**src/rtl/trigger_pkg.sv**
```systemverilog
// Shared definitions for the trigger input/output paths: scan FSM encoding,
// default geometry and the trigger bit assignments.
package trigger_pkg;

    // Scan sequencer states
    typedef enum logic [2:0] {
        StIdle  = 3'd0,
        StLoad  = 3'd1,
        StSetup = 3'd2,
        StShift = 3'd3,
        StDone  = 3'd4
    } trig_state_e;

    localparam int unsigned DefClkDiv     = 4;
    localparam int unsigned DefDataLen    = 8;
    localparam int unsigned DefPollPeriod = 1000;

    // Trigger bit positions, identical on the input and output chains
    localparam int unsigned TrigIdxStart = 0;
    localparam int unsigned TrigIdxStop  = 1;
    localparam int unsigned TrigIdxMark  = 2;
    localparam int unsigned TrigIdxStimA = 3;
    localparam int unsigned TrigIdxStimB = 4;
    localparam int unsigned TrigIdxSync  = 5;
    localparam int unsigned TrigIdxAux0  = 6;
    localparam int unsigned TrigIdxAux1  = 7;

endpackage

```
**src/rtl/hc165_drive.sv**
```systemverilog
// Shift engine for a 74HC165 chain: latches the parallel inputs, clocks the
// chain out MSB first and pulses o_finish on the last cycle of the last bit.
module hc165_drive
    import trigger_pkg::*;
#(
    parameter int unsigned CLK_DIV  = DefClkDiv,
    parameter int unsigned DATA_LEN = DefDataLen
) (
    input  logic                              i_clk,
    input  logic                              i_rst,
    input  logic                              i_start,
    input  logic [$clog2(DATA_LEN + 1) - 1:0] i_len,
    input  logic                              i_qh,
    output logic                              o_ld_n,
    output logic                              o_sck,
    output logic                              o_inh,
    output logic [DATA_LEN - 1:0]             o_data,
    output logic                              o_finish,
    output logic                              o_busy
);

    localparam int unsigned CntW = $clog2(CLK_DIV + 1);
    localparam int unsigned BitW = $clog2(DATA_LEN + 1);
    localparam logic [CntW - 1:0] DivLast    = CntW'(CLK_DIV - 1);
    localparam logic [CntW - 1:0] DivPreLast = CntW'(CLK_DIV - 2);

    trig_state_e           state_q;
    logic [CntW - 1:0]     cnt_q;
    logic [BitW - 1:0]     bit_q;
    logic [DATA_LEN - 1:0] shift_q;
    logic                  qh_meta_q;
    logic                  qh_sync_q;
    logic                  ld_n_q;
    logic                  sck_q;
    logic                  inh_q;
    logic                  finish_q;
    logic                  busy_q;

    logic phase_end;
    logic last_bit;

    assign phase_end = (cnt_q == DivLast);
    assign last_bit  = (bit_q == (i_len - BitW'(1)));

    assign o_ld_n   = ld_n_q;
    assign o_sck    = sck_q;
    assign o_inh    = inh_q;
    assign o_data   = shift_q;
    assign o_finish = finish_q;
    assign o_busy   = busy_q;

    // Two-flop synchronizer on the serial data line
    always_ff @(posedge i_clk or posedge i_rst) begin
        if (i_rst) begin
            qh_meta_q <= 1'b0;
            qh_sync_q <= 1'b0;
        end else begin
            qh_meta_q <= i_qh;
            qh_sync_q <= qh_meta_q;
        end
    end

    // Scan sequencer with registered chip controls
    always_ff @(posedge i_clk or posedge i_rst) begin
        if (i_rst) begin
            state_q  <= StIdle;
            cnt_q    <= '0;
            bit_q    <= '0;
            shift_q  <= '0;
            ld_n_q   <= 1'b1;
            sck_q    <= 1'b0;
            inh_q    <= 1'b1;
            finish_q <= 1'b0;
            busy_q   <= 1'b0;
        end else begin
            finish_q <= 1'b0;
            case (state_q)
                StIdle: begin
                    if (i_start) begin
                        state_q <= StLoad;
                        ld_n_q  <= 1'b0;
                        cnt_q   <= '0;
                        shift_q <= '0;
                        busy_q  <= 1'b1;
                    end
                end
                StLoad: begin
                    if (phase_end) begin
                        state_q <= StSetup;
                        ld_n_q  <= 1'b1;
                        inh_q   <= 1'b0;
                        cnt_q   <= '0;
                    end else begin
                        cnt_q <= cnt_q + CntW'(1);
                    end
                end
                StSetup: begin
                    if (phase_end) begin
                        state_q <= StShift;
                        cnt_q   <= '0;
                        bit_q   <= '0;
                    end else begin
                        cnt_q <= cnt_q + CntW'(1);
                    end
                end
                StShift: begin
                    if (!sck_q) begin
                        // Sample on the last low cycle, just before SCK rises
                        if (phase_end) begin
                            shift_q <= {shift_q[DATA_LEN - 2:0], qh_sync_q};
                            sck_q   <= 1'b1;
                            cnt_q   <= '0;
                        end else begin
                            cnt_q <= cnt_q + CntW'(1);
                        end
                    end else begin
                        // Lands finish on the final high cycle so the word publishes in DONE
                        if (last_bit && (cnt_q == DivPreLast)) begin
                            finish_q <= 1'b1;
                        end
                        if (phase_end) begin
                            sck_q <= 1'b0;
                            cnt_q <= '0;
                            if (last_bit) begin
                                state_q <= StDone;
                                inh_q   <= 1'b1;
                            end else begin
                                bit_q <= bit_q + BitW'(1);
                            end
                        end else begin
                            cnt_q <= cnt_q + CntW'(1);
                        end
                    end
                end
                StDone: begin
                    state_q <= StIdle;
                    busy_q  <= 1'b0;
                end
                default: begin
                    state_q <= StIdle;
                    ld_n_q  <= 1'b1;
                    sck_q   <= 1'b0;
                    inh_q   <= 1'b1;
                    busy_q  <= 1'b0;
                end
            endcase
        end
    end

endmodule

```
**src/rtl/trigger_in_module.sv**
```systemverilog
// Trigger input reader: schedules scans of the 74HC165 chain (on request or
// periodic poll) and publishes the word plus its rising-edge mask.
module trigger_in_module
    import trigger_pkg::*;
#(
    parameter int unsigned CLK_DIV     = DefClkDiv,
    parameter int unsigned DATA_LEN    = DefDataLen,
    parameter int unsigned POLL_PERIOD = DefPollPeriod
) (
    input  logic                  i_clk,
    input  logic                  i_rst,
    input  logic                  i_scan_en,
    input  logic                  i_read_req,
    input  logic                  i_tri_in_qh,
    output logic                  o_tri_in_ld_n,
    output logic                  o_tri_in_sck,
    output logic                  o_tri_in_inh,
    output logic [DATA_LEN - 1:0] o_trigger_in_data,
    output logic [DATA_LEN - 1:0] o_trigger_in_edge,
    output logic                  o_trigger_in_valid,
    output logic                  o_busy
);

    localparam int unsigned BitW = $clog2(DATA_LEN + 1);
    localparam logic [BitW - 1:0] LenBits  = BitW'(DATA_LEN);
    localparam logic [19:0]       PollLast = 20'(POLL_PERIOD - 1);

    logic                  busy;
    logic                  finish;
    logic [DATA_LEN - 1:0] shift_word;
    logic [19:0]           poll_q;
    logic                  poll_tick;
    logic                  start;
    logic [DATA_LEN - 1:0] data_q;
    logic [DATA_LEN - 1:0] edge_q;
    logic                  valid_q;

    // A request and a poll tick in the same cycle collapse into one scan;
    // requests while busy are dropped rather than queued
    assign poll_tick = i_scan_en && (poll_q == PollLast);
    assign start     = !busy && (i_read_req || poll_tick);

    assign o_trigger_in_data  = data_q;
    assign o_trigger_in_edge  = edge_q;
    assign o_trigger_in_valid = valid_q;
    assign o_busy             = busy;

    hc165_drive #(
        .CLK_DIV  (CLK_DIV),
        .DATA_LEN (DATA_LEN)
    ) u_drive (
        .i_clk    (i_clk),
        .i_rst    (i_rst),
        .i_start  (start),
        .i_len    (LenBits),
        .i_qh     (i_tri_in_qh),
        .o_ld_n   (o_tri_in_ld_n),
        .o_sck    (o_tri_in_sck),
        .o_inh    (o_tri_in_inh),
        .o_data   (shift_word),
        .o_finish (finish),
        .o_busy   (busy)
    );

    // Poll counter: runs only while idle with polling enabled
    always_ff @(posedge i_clk or posedge i_rst) begin
        if (i_rst) begin
            poll_q <= '0;
        end else if (!i_scan_en || start) begin
            poll_q <= '0;
        end else if (!busy) begin
            poll_q <= poll_q + 20'd1;
        end
    end

    // Publish word and rising-edge mask against the previously published word
    always_ff @(posedge i_clk or posedge i_rst) begin
        if (i_rst) begin
            data_q  <= '0;
            edge_q  <= '0;
            valid_q <= 1'b0;
        end else begin
            valid_q <= finish;
            if (finish) begin
                data_q <= shift_word;
                edge_q <= shift_word & ~data_q;
            end
        end
    end

endmodule

```
**config.mk**
```make
export PLATFORM = ihp-sg13g2
export DESIGN_NAME = trigger_in_module
export DESIGN_NICKNAME = d
export VERILOG_FILES = /design/src/rtl/trigger_pkg.sv /design/src/rtl/hc165_drive.sv /design/src/rtl/trigger_in_module.sv
export SDC_FILE = /design/constraint.sdc
export NUM_CORES = 1
export LEC_CHECK = 0
export BUFFER_PORTS_ARGS = -buffer_cell sg13g2_buf_2
export CAP_MARGIN = 20
export CORE_MARGIN = 17
export CORE_UTILIZATION = 63
export DETAILED_ROUTE_END_ITERATION = 8
export PLACE_DENSITY = 0.87
export SLEW_MARGIN = 20
export SYNTH_ARGS = -nofsm -noshare
export SYNTH_HDL_FRONTEND = slang
export SYNTH_SLANG_ARGS = --single-unit
```
**constraint.sdc**
```tcl
create_clock -name i_clk -period 3.1 [get_ports i_clk]
set_input_delay 0.155 -clock i_clk [delete_from_list [all_inputs] [get_ports i_clk]]
set_output_delay 0.155 -clock i_clk [all_outputs]
set_load 0.1 [all_outputs]
```
# Yosys cells after proc, flatten, opt, wreduce, memory -nomap -nowiden

Index checks and enable logic that the tools add are counted.

Register bits after elaboration: 62
Latch bits: 0
Memory bits (writable): 0
ROM bits: 0
Memories kept: 0

Add/sub/neg operators: 3
$mul: 0
Divide/modulo/power cells: 0
Magnitude comparators: 0
Eq/ne operators: 17
Shift-type cells: 0
Muxes and demuxes: 38
Bitwise gates (word level): 5
Reductions and logical operators: 22

Operators with widths:

| cell                                                                     | number |
|---|---|
| 20-bit two-way mux                                                       | 2 |
| 3-bit two-way mux                                                        | 8 |
| 8-bit two-way mux                                                        | 3 |
| 20-bit by 1-bit adder with 20-bit output (second input constant)         | 1 |
| 20-bit by 10-bit == test with 1-bit output (second input constant)       | 1 |
| 4-bit two-way mux                                                        | 4 |
| 8-bit one-hot mux with 2 select lines                                    | 1 |
| 1-bit two-way mux                                                        | 13 |
| 3-bit by 2-bit == test with 1-bit output (second input constant)         | 4 |
| 3-bit one-hot mux with 4 select lines                                    | 1 |
| 2-bit by 1-bit inequality test with 1-bit output (second input constant) | 5 |
| 5-bit AND reduction                                                      | 2 |
| 3-bit OR reduction                                                       | 3 |
| 8-bit bitwise AND                                                        | 1 |
| 2-bit inequality test (second input constant)                            | 4 |
| 8-bit inverter                                                           | 1 |
| 4-bit one-hot mux with 2 select lines                                    | 1 |
| 1-bit one-hot mux with 3 select lines                                    | 2 |
| 3-bit one-hot mux with 2 select lines                                    | 1 |
| 6-bit AND reduction                                                      | 1 |
| 2-bit nonzero test                                                       | 3 |
| 4-bit by 1-bit adder with 4-bit output (second input constant)           | 1 |
| 4-bit by 3-bit == test with 1-bit output (second input constant)         | 1 |
| 1-bit one-hot mux with 2 select lines                                    | 2 |
| other kinds (12)                                                         | 19 |

# Longest topological paths before layout

Gate-level depths: netlist (run 1).

Word-level depth: 6
Gate-level depth with buffers: 8
Mapped depth without buffers: 5

# Hierarchy

A second synthesis (run 1) with hierarchy kept.

Cells, all modules: 315
Area, all modules: 5517.3 sq um

Modules (own cells, without submodules):

| module            | instances | cells each | area each (sq um) | seq. area each (sq um) |
|---|---|---|---|---|
| trigger_in_module | 1         | 171        | 3129.8            | 1812.6 |
| hc165_drive       | 1         | 144        | 2387.4            | 1224.7 |

# Worst setup path after synthesis (run 1)

OpenSTA, ideal clock, no wires.

Path kind: flip-flop to flip-flop
Start: register u_drive.busy_q, in the netlist u_drive.o_busy
End: register poll_q[13]
Arrival time: 1.250 ns
Setup slack: 1.729 ns
Cell stages (with the launch flop): 9
Path buffers: 3
Period minus slack after synthesis: 1.371 ns
Cell sequence: dfrbpq_1 -> buf_2 -> nand2_1 -> and4_1 -> buf_2 -> buf_2 -> nand3_1 -> xor2_1 -> nor2_1

Longest elaborated chain between the ends: 4

RTL lines:

| element                                                                      | RTL line                | source |
|---|---|---|
| start, declared                                                              | hc165_drive.sv:37       | `logic busy_q;` |
| start signal, assigned                                                       | hc165_drive.sv:74       | `busy_q <= 1'b0;` |
| start signal, assigned                                                       | hc165_drive.sv:84       | `busy_q <= 1'b1;` |
| start signal, assigned                                                       | hc165_drive.sv:137      | `busy_q <= 1'b0;` |
| 1-bit logical NOT                                                            | -                       |  |
| 1-bit logical AND                                                            | trigger_in_module.sv:41 | `assign start = !busy && (i_read_req \|\| poll_tick);` |
| 1-bit logical OR                                                             | trigger_in_module.sv:69 | `end else if (!i_scan_en \|\| start) begin` |
| 2-bit inequality test (no line) / 20-bit two-way mux (equally long branches) | -                       |  |
| end signal, assigned                                                         | trigger_in_module.sv:72 | `poll_q <= poll_q + 20'd1;` |
| end, declared                                                                | trigger_in_module.sv:31 | `logic [19:0] poll_q;` |

Several ways; a longest one is shown, not always the timed one.
A chain may end at the register's enable or synchronous reset.

# Worst setup path in the final report (run 1)

Start: register poll_q[15]
End: register poll_q[15]

Longest elaborated chain between the ends: 6

RTL lines:

| element |
|---|
| branches (longest 6 deep; another with 20-bit by 1-bit adder with 20-bit output) |

Parallel ways; which one is timed is not known. The select of a mux whose other input is x is not followed.

==> out/qor.csv, run 1 <==
stage;metric;value;unit
detailed_routing;vias per std cell;6.21;
worst_setup_path;kind of critical path;flop to flop;
layout;layout cell share with drive strength beyond 1;12.7;%
worst_setup_path;CP max-delay cell;nor4_1;
grt;largest net degree at the start of global routing;17;
yosys;Avg Cell Area, Syn;17.8;um2
die;Core ar.;0.00793;mm2
detailed_routing;DRT Pass-1 Iters;4;
worst_setup_path;WP depth;6;
yosys;count leader, synth;dfrbpq_1;
outcome;violated checks;max-fanout violations;
grt;GRT Total Usage;7.30;%
placed_design;dpl hpwl;5.63;mm
clock_network;CTS Buffer Depth;2;
clock_network;Sink Count;62;
die;Die W;126;um
yosys;Synth area leader;dfrbpq_1;
worst_setup_path;Max stage delay on crit path;0.25;ns
timing;period utilization;45.6;%
die;Site Rows;23;
worst_setup_path;CP bufs+invs;1;
placed_design;Port-buffer cells;25;
pwr;sequential power share;58.0;%
outcome;status;finished, violations left;
worst_setup_path;crit path cell chain;nor4_1 > and3_1 > nand3_1 > o21ai_1 > buf_1 > nor2_1;
detailed_routing;DRC viols;0;
pwr;worst vdd ir;3.33;mV
pwr;power share of the combinational group;14.1;%
clock_network;Reg clk slew, reported paths;0.03;ns
timing;unrepaired setup endpoints after global routing;false;
yosys;Synth Flop Type;dfrbpq_1;
worst_setup_path;CP required;3.30;ns
detailed_routing;antenna viol nets, final;0;
yosys;syn nets;304;
timing;min Tclk post-route;1.41;ns
pwr;Leak Pwr;158;nW
timing;setup ws final;1.69;ns
timing;endpoints failing setup;0;
timing;Hold Violations, Final;0;
grt;initial antenna violation count;0;
min_path;HP Class;input pin to flop;
clock_network;Skew-Pair Late Insertion Delay;0.32;ns
yosys;#FFs+latches synth;62;
timing;max-fanout violation count;1;
pwr;Switching Share;21.7;%
clock_network;post-CTS sizing;0;
worst_setup_path;CP Capture Type;flop;
detailed_routing;Routed wire per std cell;21.4;um
yosys;Synth Instances;299;
pwr;Power Density;356;mW/mm2
detailed_routing;First DRT Iteration DRCs;115;
timing;TNS Setup;0;ns
pwr;clock power share;28.0;%
worst_setup_path;cell family with most CP delay;simple AND/OR/NAND/NOR gates;
detailed_routing;final wirelength;7.58;mm
layout;Final Cell Area;0.00600;mm2
clock_network;CTS tree;built;
clock_network;H-tree levels;4;
timing;Max Slew Vio Count;0;
placed_design;Place WS;1.69;ns
worst_setup_path;worst r2r path cells;6;
die;io pins;26;
timing;Tightest Pin Transition;0.307;ns
worst_setup_path;Crit Path Max Fanout;8;
pwr;NetSw;464;uW
yosys;Netlist Area Pre-Place;0.00531;mm2
yosys;top cell type's share of synthesized area;57.2;%
pwr;Pint;1.67;mW
yosys;dominant cells by area after synthesis;dfrbpq_1, o21ai_1, xor2_1, nand2_1, nor2_1;
grt;vias in the first global route;2194;
die;tapcell count;0;
die;Die Span Y;126;um
yosys;unique cell type count in the Yosys netlist;30;
detailed_routing;via count;2206;
worst_setup_path;CP Launch Type;flop;
layout;Final Util;75.7;%
run;max cap viols;0;
placed_design;gpl congestion;0.465;
timing;Highest Clock Rate;707;MHz
layout;Layout area overhead;12.9;%
die;overall die area;0.0158;mm2
min_path;Min-Delay Path Depth;3;
layout;ant diodes;0;
grt;GRT overflow;0;
timing;clock skew;0.00615;ns
timing;slew margin rel.;87.7;%
clock_network;Num CTS Buffers;17;
yosys;synth cell count leaders;dfrbpq_1, o21ai_1, nand2_1;
layout;nets;360;
grt;first-pass GRT wire length;12.8;mm
yosys;Ys Warns;1;
clock_network;Root Buffer Master;buf_4;
yosys;sequential area share after synthesis;57.2;%
die;initial core utilization;67.0;%
placed_design;Cell Area, Placed;0.00558;mm2
timing;Final Hold Slack;0.0895;ns
worst_setup_path;Worst Path Arrival;1.62;ns
[layout make-up]
type,instances,area (um2)
Clock buffer,17,392
Clock inverter,2,10.9
Fill cell,338,1930
Inverter,18,98.0
Multi-Input combinational cell,209,2060
Sequential cell,62,3040
Timing Repair Buffer,47,396
[metrics by stage]
stage / power, mW / cells
5_1_grt: 2.23 / 355
3_5_place_dp: 1.55 / 335
2_1_floorplan: 1.49 / 299
4_1_cts: 2.15 / 355
6_report: 2.14 / 355
3_3_place_gp: 1.54 / 335
[path summary, 6_finish.rpt]
kind                                              from                          end  slack [ns]
max reg2reg                     poll_q[15]$_DFFE_PP0P_       poll_q[15]$_DFFE_PP0P_        1.69
min                                         i_read_req        poll_q[2]$_DFFE_PP0P_        0.09
min in group asynchronous                        i_rst        poll_q[1]$_DFFE_PP0P_        0.14
min reg2reg                u_drive.qh_meta_q$_DFF_PP0_  u_drive.qh_sync_q$_DFF_PP0_        0.20
max in group asynchronous                        i_rst       poll_q[19]$_DFFE_PP0P_        2.20
max                             poll_q[15]$_DFFE_PP0P_       poll_q[15]$_DFFE_PP0P_        1.69
[flip-flops by register name, summed over array words and instances (netlist names)]
| name | flops |
|---|---|
| u_drive.o_data | 8 |
| u_drive.o_finish | 1 |
| u_drive.cnt_q | 3 |
| u_drive.qh_sync_q | 1 |
| u_drive.qh_meta_q | 1 |
| o_trigger_in_edge | 8 |
| poll_q | 20 |
| u_drive.state_q | 3 |
| u_drive.o_inh | 1 |
| o_trigger_in_data | 8 |
| u_drive.bit_q | 4 |
| u_drive.o_busy | 1 |
| u_drive.o_ld_n | 1 |
| o_trigger_in_valid | 1 |
| u_drive.o_sck | 1 |
[timing repair]
action,in CTS,in global routing
setup buffers,0,0
hold buffers,1,0
endpoints found under the setup margin,0,0
endpoints found under the hold margin,1,0
[layer usage]
layer	global-route usage, %	vias to the layer above	wire length, um
Metal1	-	1179	-
Metal2	19.5	982	4130
Metal3	10.8	45	3210
Metal4	0	0	247
Metal5	0	-	0
[placed cells by master, fill, tap and decap left out, drive strengths merged]
cell	synthesis	layout
a21o	12	12
a21oi	11	11
a221oi	1	1
a22oi	3	3
and2	17	17
and3	3	3
and4	3	3
buf	10	63
dfrbpq	62	62
dlygate4sd3	0	1
inv	18	20
mux2	3	3
nand2	26	26
nand2b	13	13
nand3	15	15
nand3b	2	2
nand4	8	8
nor2	25	25
nor2b	8	8
nor3	8	8
nor4	5	5
o21ai	28	28
or2	1	1
or4	1	1
xnor2	2	2
xor2	14	14
[cell families after synthesis]
kind of cell	count (synthesis)	share of synthesized area, %
compound gates	55	10.4
xor+xnor	16	4.37
buf+inv	28	3.93
flops	62	57.2
mux	3	1.02
simple gates	135	23.1
[power groups by stage]
stage,clock network (mW),logic (mW),registers (mW)
floorplan,0,0.219,1.27
global route,0.647,0.330,1.25
global placement,0,0.292,1.25
finish,0.597,0.301,1.24
CTS,0.613,0.300,1.24
detailed placement,0,0.298,1.25
[worst min-delay path, stage by stage]
cell,delay (ns)
buf_2,0.08
o21ai_1,0.07
and2_1,0.07
Power figures use the tool's default switching activity.
==> run 2, diff against run 1 <==
--- a/config.mk
+++ b/config.mk
@@ -8,9 +8,9 @@
 export BUFFER_PORTS_ARGS = -buffer_cell sg13g2_buf_2
 export CAP_MARGIN = 20
 export CORE_MARGIN = 17
-export CORE_UTILIZATION = 63
+export CORE_UTILIZATION = 53
 export DETAILED_ROUTE_END_ITERATION = 8
-export PLACE_DENSITY = 0.87
+export PLACE_DENSITY = 0.78
 export SLEW_MARGIN = 20
 export SYNTH_ARGS = -nofsm -noshare
 export SYNTH_HDL_FRONTEND = slang
==> constraint.sdc (replaced) <==
create_clock -name i_clk -period 1.15 [get_ports i_clk]
set_input_delay 0.0575 -clock i_clk [delete_from_list [all_inputs] [get_ports i_clk]]
set_output_delay 0.0575 -clock i_clk [all_outputs]
set_load 0.1 [all_outputs]
==> run 2 against run 1 <==
Effect of this change:
- the run ends with max-fanout violations, negative setup slack unresolved
- critical path type unchanged
- cell count grew 13%
- non-clock buffer count grew 34
- hold slack worse by 0.031 ns
- clock skew down 0.0028 ns
- highest routed layer unchanged
- design area rose by 6.8%
- global-route usage down 0.59 points
- via count rose by 4.7%
- total power grew to 2.9 times the previous value
==> out/qor.csv, run 2 (synthesis gave the netlist of run 1 again) <==
stage;metric;value;unit
detailed_routing;antenna viol nets, final;0;
grt;Metal4 Use GR;0;%
layout;layout cell share with drive strength beyond 1;15.5;%
layout;largest register by flop count;poll_q;
die;tapcell count;0;
detailed_routing;Metal4 wire length;175;um
worst_setup_path;CP max-delay cell;or4_1;
pwr;Power Density;951;mW/mm2
timing;Final Hold Slack;0.0590;ns
placed_design;Cell Area, Placed;0.00584;mm2
layout;FILL cells;435;
worst_setup_path;CP Capture Type;flop;
layout;most frequent cells in the layout;dfrbpq_1, buf_1, buf_2;
detailed_routing;Metal3 routed WL;3.42;mm
grt;GRT busiest layer;Metal2;
die;overall die area;0.0180;mm2
worst_setup_path;cell family with most CP delay;simple AND/OR/NAND/NOR gates;
layout;Final Cell Area;0.00640;mm2
layout;ant diodes;0;
timing;Hold Violations, Final;0;
pwr;worst vdd ir;6.36;mV
die;initial core utilization;56.6;%
worst_setup_path;crit path cell chain;or4_1 > nor4_2 > nand3_1 > o21ai_1 > buf_2 > nor2_1;
die;Core ar.;0.00939;mm2
layout;Final Util;68.2;%
detailed_routing;vias per std cell;5.76;
clock_network;CTS tree;built;
placed_design;Place WS;-0.0485;ns
clock_network;H-tree levels;4;
grt;GRT overflow;0;
outcome;status;finished, violations left;
min_path;HP Class;input pin to flop;
worst_setup_path;Crit Path Max Fanout;7;
run;max cap viols;0;
worst_setup_path;CP Launch Type;flop;
timing;slew margin rel.;90.6;%
grt;vias in the first global route;2369;
worst_setup_path;CP bufs+invs;1;
timing;max-fanout violation count;1;
detailed_routing;final wirelength;8.30;mm
detailed_routing;First DRT Iteration DRCs;166;
grt;initial antenna violation count;0;
detailed_routing;Metal2 WL;4.71;mm
worst_setup_path;CP required;1.37;ns
die;Die W;134;um
grt;GRT Total Usage;6.71;%
timing;Max Slew Vio Count;0;
die;Die Span Y;134;um
grt;GR Util Metal2;17.7;%
timing;clock skew;0.00334;ns
timing;Tightest Pin Transition;0.237;ns
grt;largest net degree at the start of global routing;17;
detailed_routing;DRC viols;0;
clock_network;Root Buffer Master;buf_4;
detailed_routing;DRT Pass-1 Iters;4;
timing;period utilization;103;%
worst_setup_path;kind of critical path;flop to flop;
timing;unrepaired setup endpoints after global routing;true;
detailed_routing;Routed wire per std cell;20.7;um
timing;Highest Clock Rate;845;MHz
detailed_routing;via count;2310;
clock_network;Num CTS Buffers;17;
placed_design;gpl congestion;0.451;
worst_setup_path;Max stage delay on crit path;0.22;ns
pwr;Leak Pwr;226;nW
outcome;violated checks;max-fanout violations, negative setup slack;
worst_setup_path;Worst Path Arrival;1.40;ns
clock_network;Sink Count;62;
layout;max reg flops;20;
layout;Layout area overhead;20.6;%
layout;nets;394;
timing;setup ws final;-0.0338;ns
placed_design;Port-buffer cells;25;
clock_network;Reg clk slew, reported paths;0.03;ns
die;io pins;26;
layout;most common cell after layout, fill and taps aside;dfrbpq_1;
grt;first-pass GRT wire length;13.7;mm
clock_network;Skew-Pair Late Insertion Delay;0.33;ns
grt;Metal3 Track Usage GR;10.0;%
clock_network;CTS Buffer Depth;2;
timing;endpoints failing setup;23;
placed_design;dpl hpwl;6.08;mm
timing;min Tclk post-route;1.18;ns
die;Site Rows;25;
[run 2: cell count changes in the layout (fill, tap and decap cells not counted), sizes merged]
cell         before  now
buf              63  107
dlygate4sd3       1    3
[run 2: final cells by class]
class,instances,area [um2],area share (%)
clock buffer,29,479,7.48
clock inverter,2,10.9,0.170
inverter,18,99.8,1.56
multi-input combinational,209,2070,32.4
sequential,62,3040,47.5
timing repair buffer,81,700,10.9
[run 2: worst paths after layout]
| check | from | end | slack (ns) | cells past startpoint |
|---|---|---|---|---|
| max reg2reg | poll_q[13]$_DFFE_PP0P_ | poll_q[5]$_DFFE_PP0P_ | -0.03 | 6 |
| min in group asynchronous | i_rst | poll_q[6]$_DFFE_PP0P_ | 0.35 | 3 |
| max in group asynchronous | i_rst | u_drive.state_q[2]$_DFFE_PP0P_ | 0.44 | 5 |
| min reg2reg | u_drive.qh_meta_q$_DFF_PP0_ | u_drive.qh_sync_q$_DFF_PP0_ | 0.20 | 0 |
| min | i_scan_en | poll_q[2]$_DFFE_PP0P_ | 0.06 | 3 |
| max | poll_q[13]$_DFFE_PP0P_ | poll_q[5]$_DFFE_PP0P_ | -0.03 | 6 |
[run 2: through the flow]
stage               std cells  total power [mW]  TNS (ns)
floorplan                 299              4.03         0
global placement          365              4.27         0
detailed placement        365              4.30    -0.607
CTS                       399              6.12    -0.204
global route              401              6.35     -2.99
finish                    401              6.09    -0.488
[run 2: worst reg2reg max path, stage by stage, from the launching register on]
cell	delay [ns]
dfrbpq_2	0.19
or4_1	0.22
nor4_2	0.12
nand3_1	0.14
o21ai_1	0.19
buf_2	0.17
nor2_1	0.05
[run 2: metal layers]
metal | vias up | share of wire (%)
Metal5 | - | 0
Metal3 | 30 | 41
Metal4 | 0 | 2.1
Metal1 | 1254 | -
Metal2 | 1026 | 57
[run 2: power breakdown]
part	total (mW)	internal, mW	switching (mW)
Sequential	3.29	3.20	0.0926
Combinational	0.998	0.356	0.642
Clock	1.80	1.17	0.633
Total	6.09	4.73	1.37
[run 2: timing repair]
item,CTS,global route
setup endpoints to repair,26,30
hold buffers,3,0
pin swaps,18,3
hold endpoints to repair,5,0
resized for setup,3,1
setup buffers,0,2
gates cloned,0,0
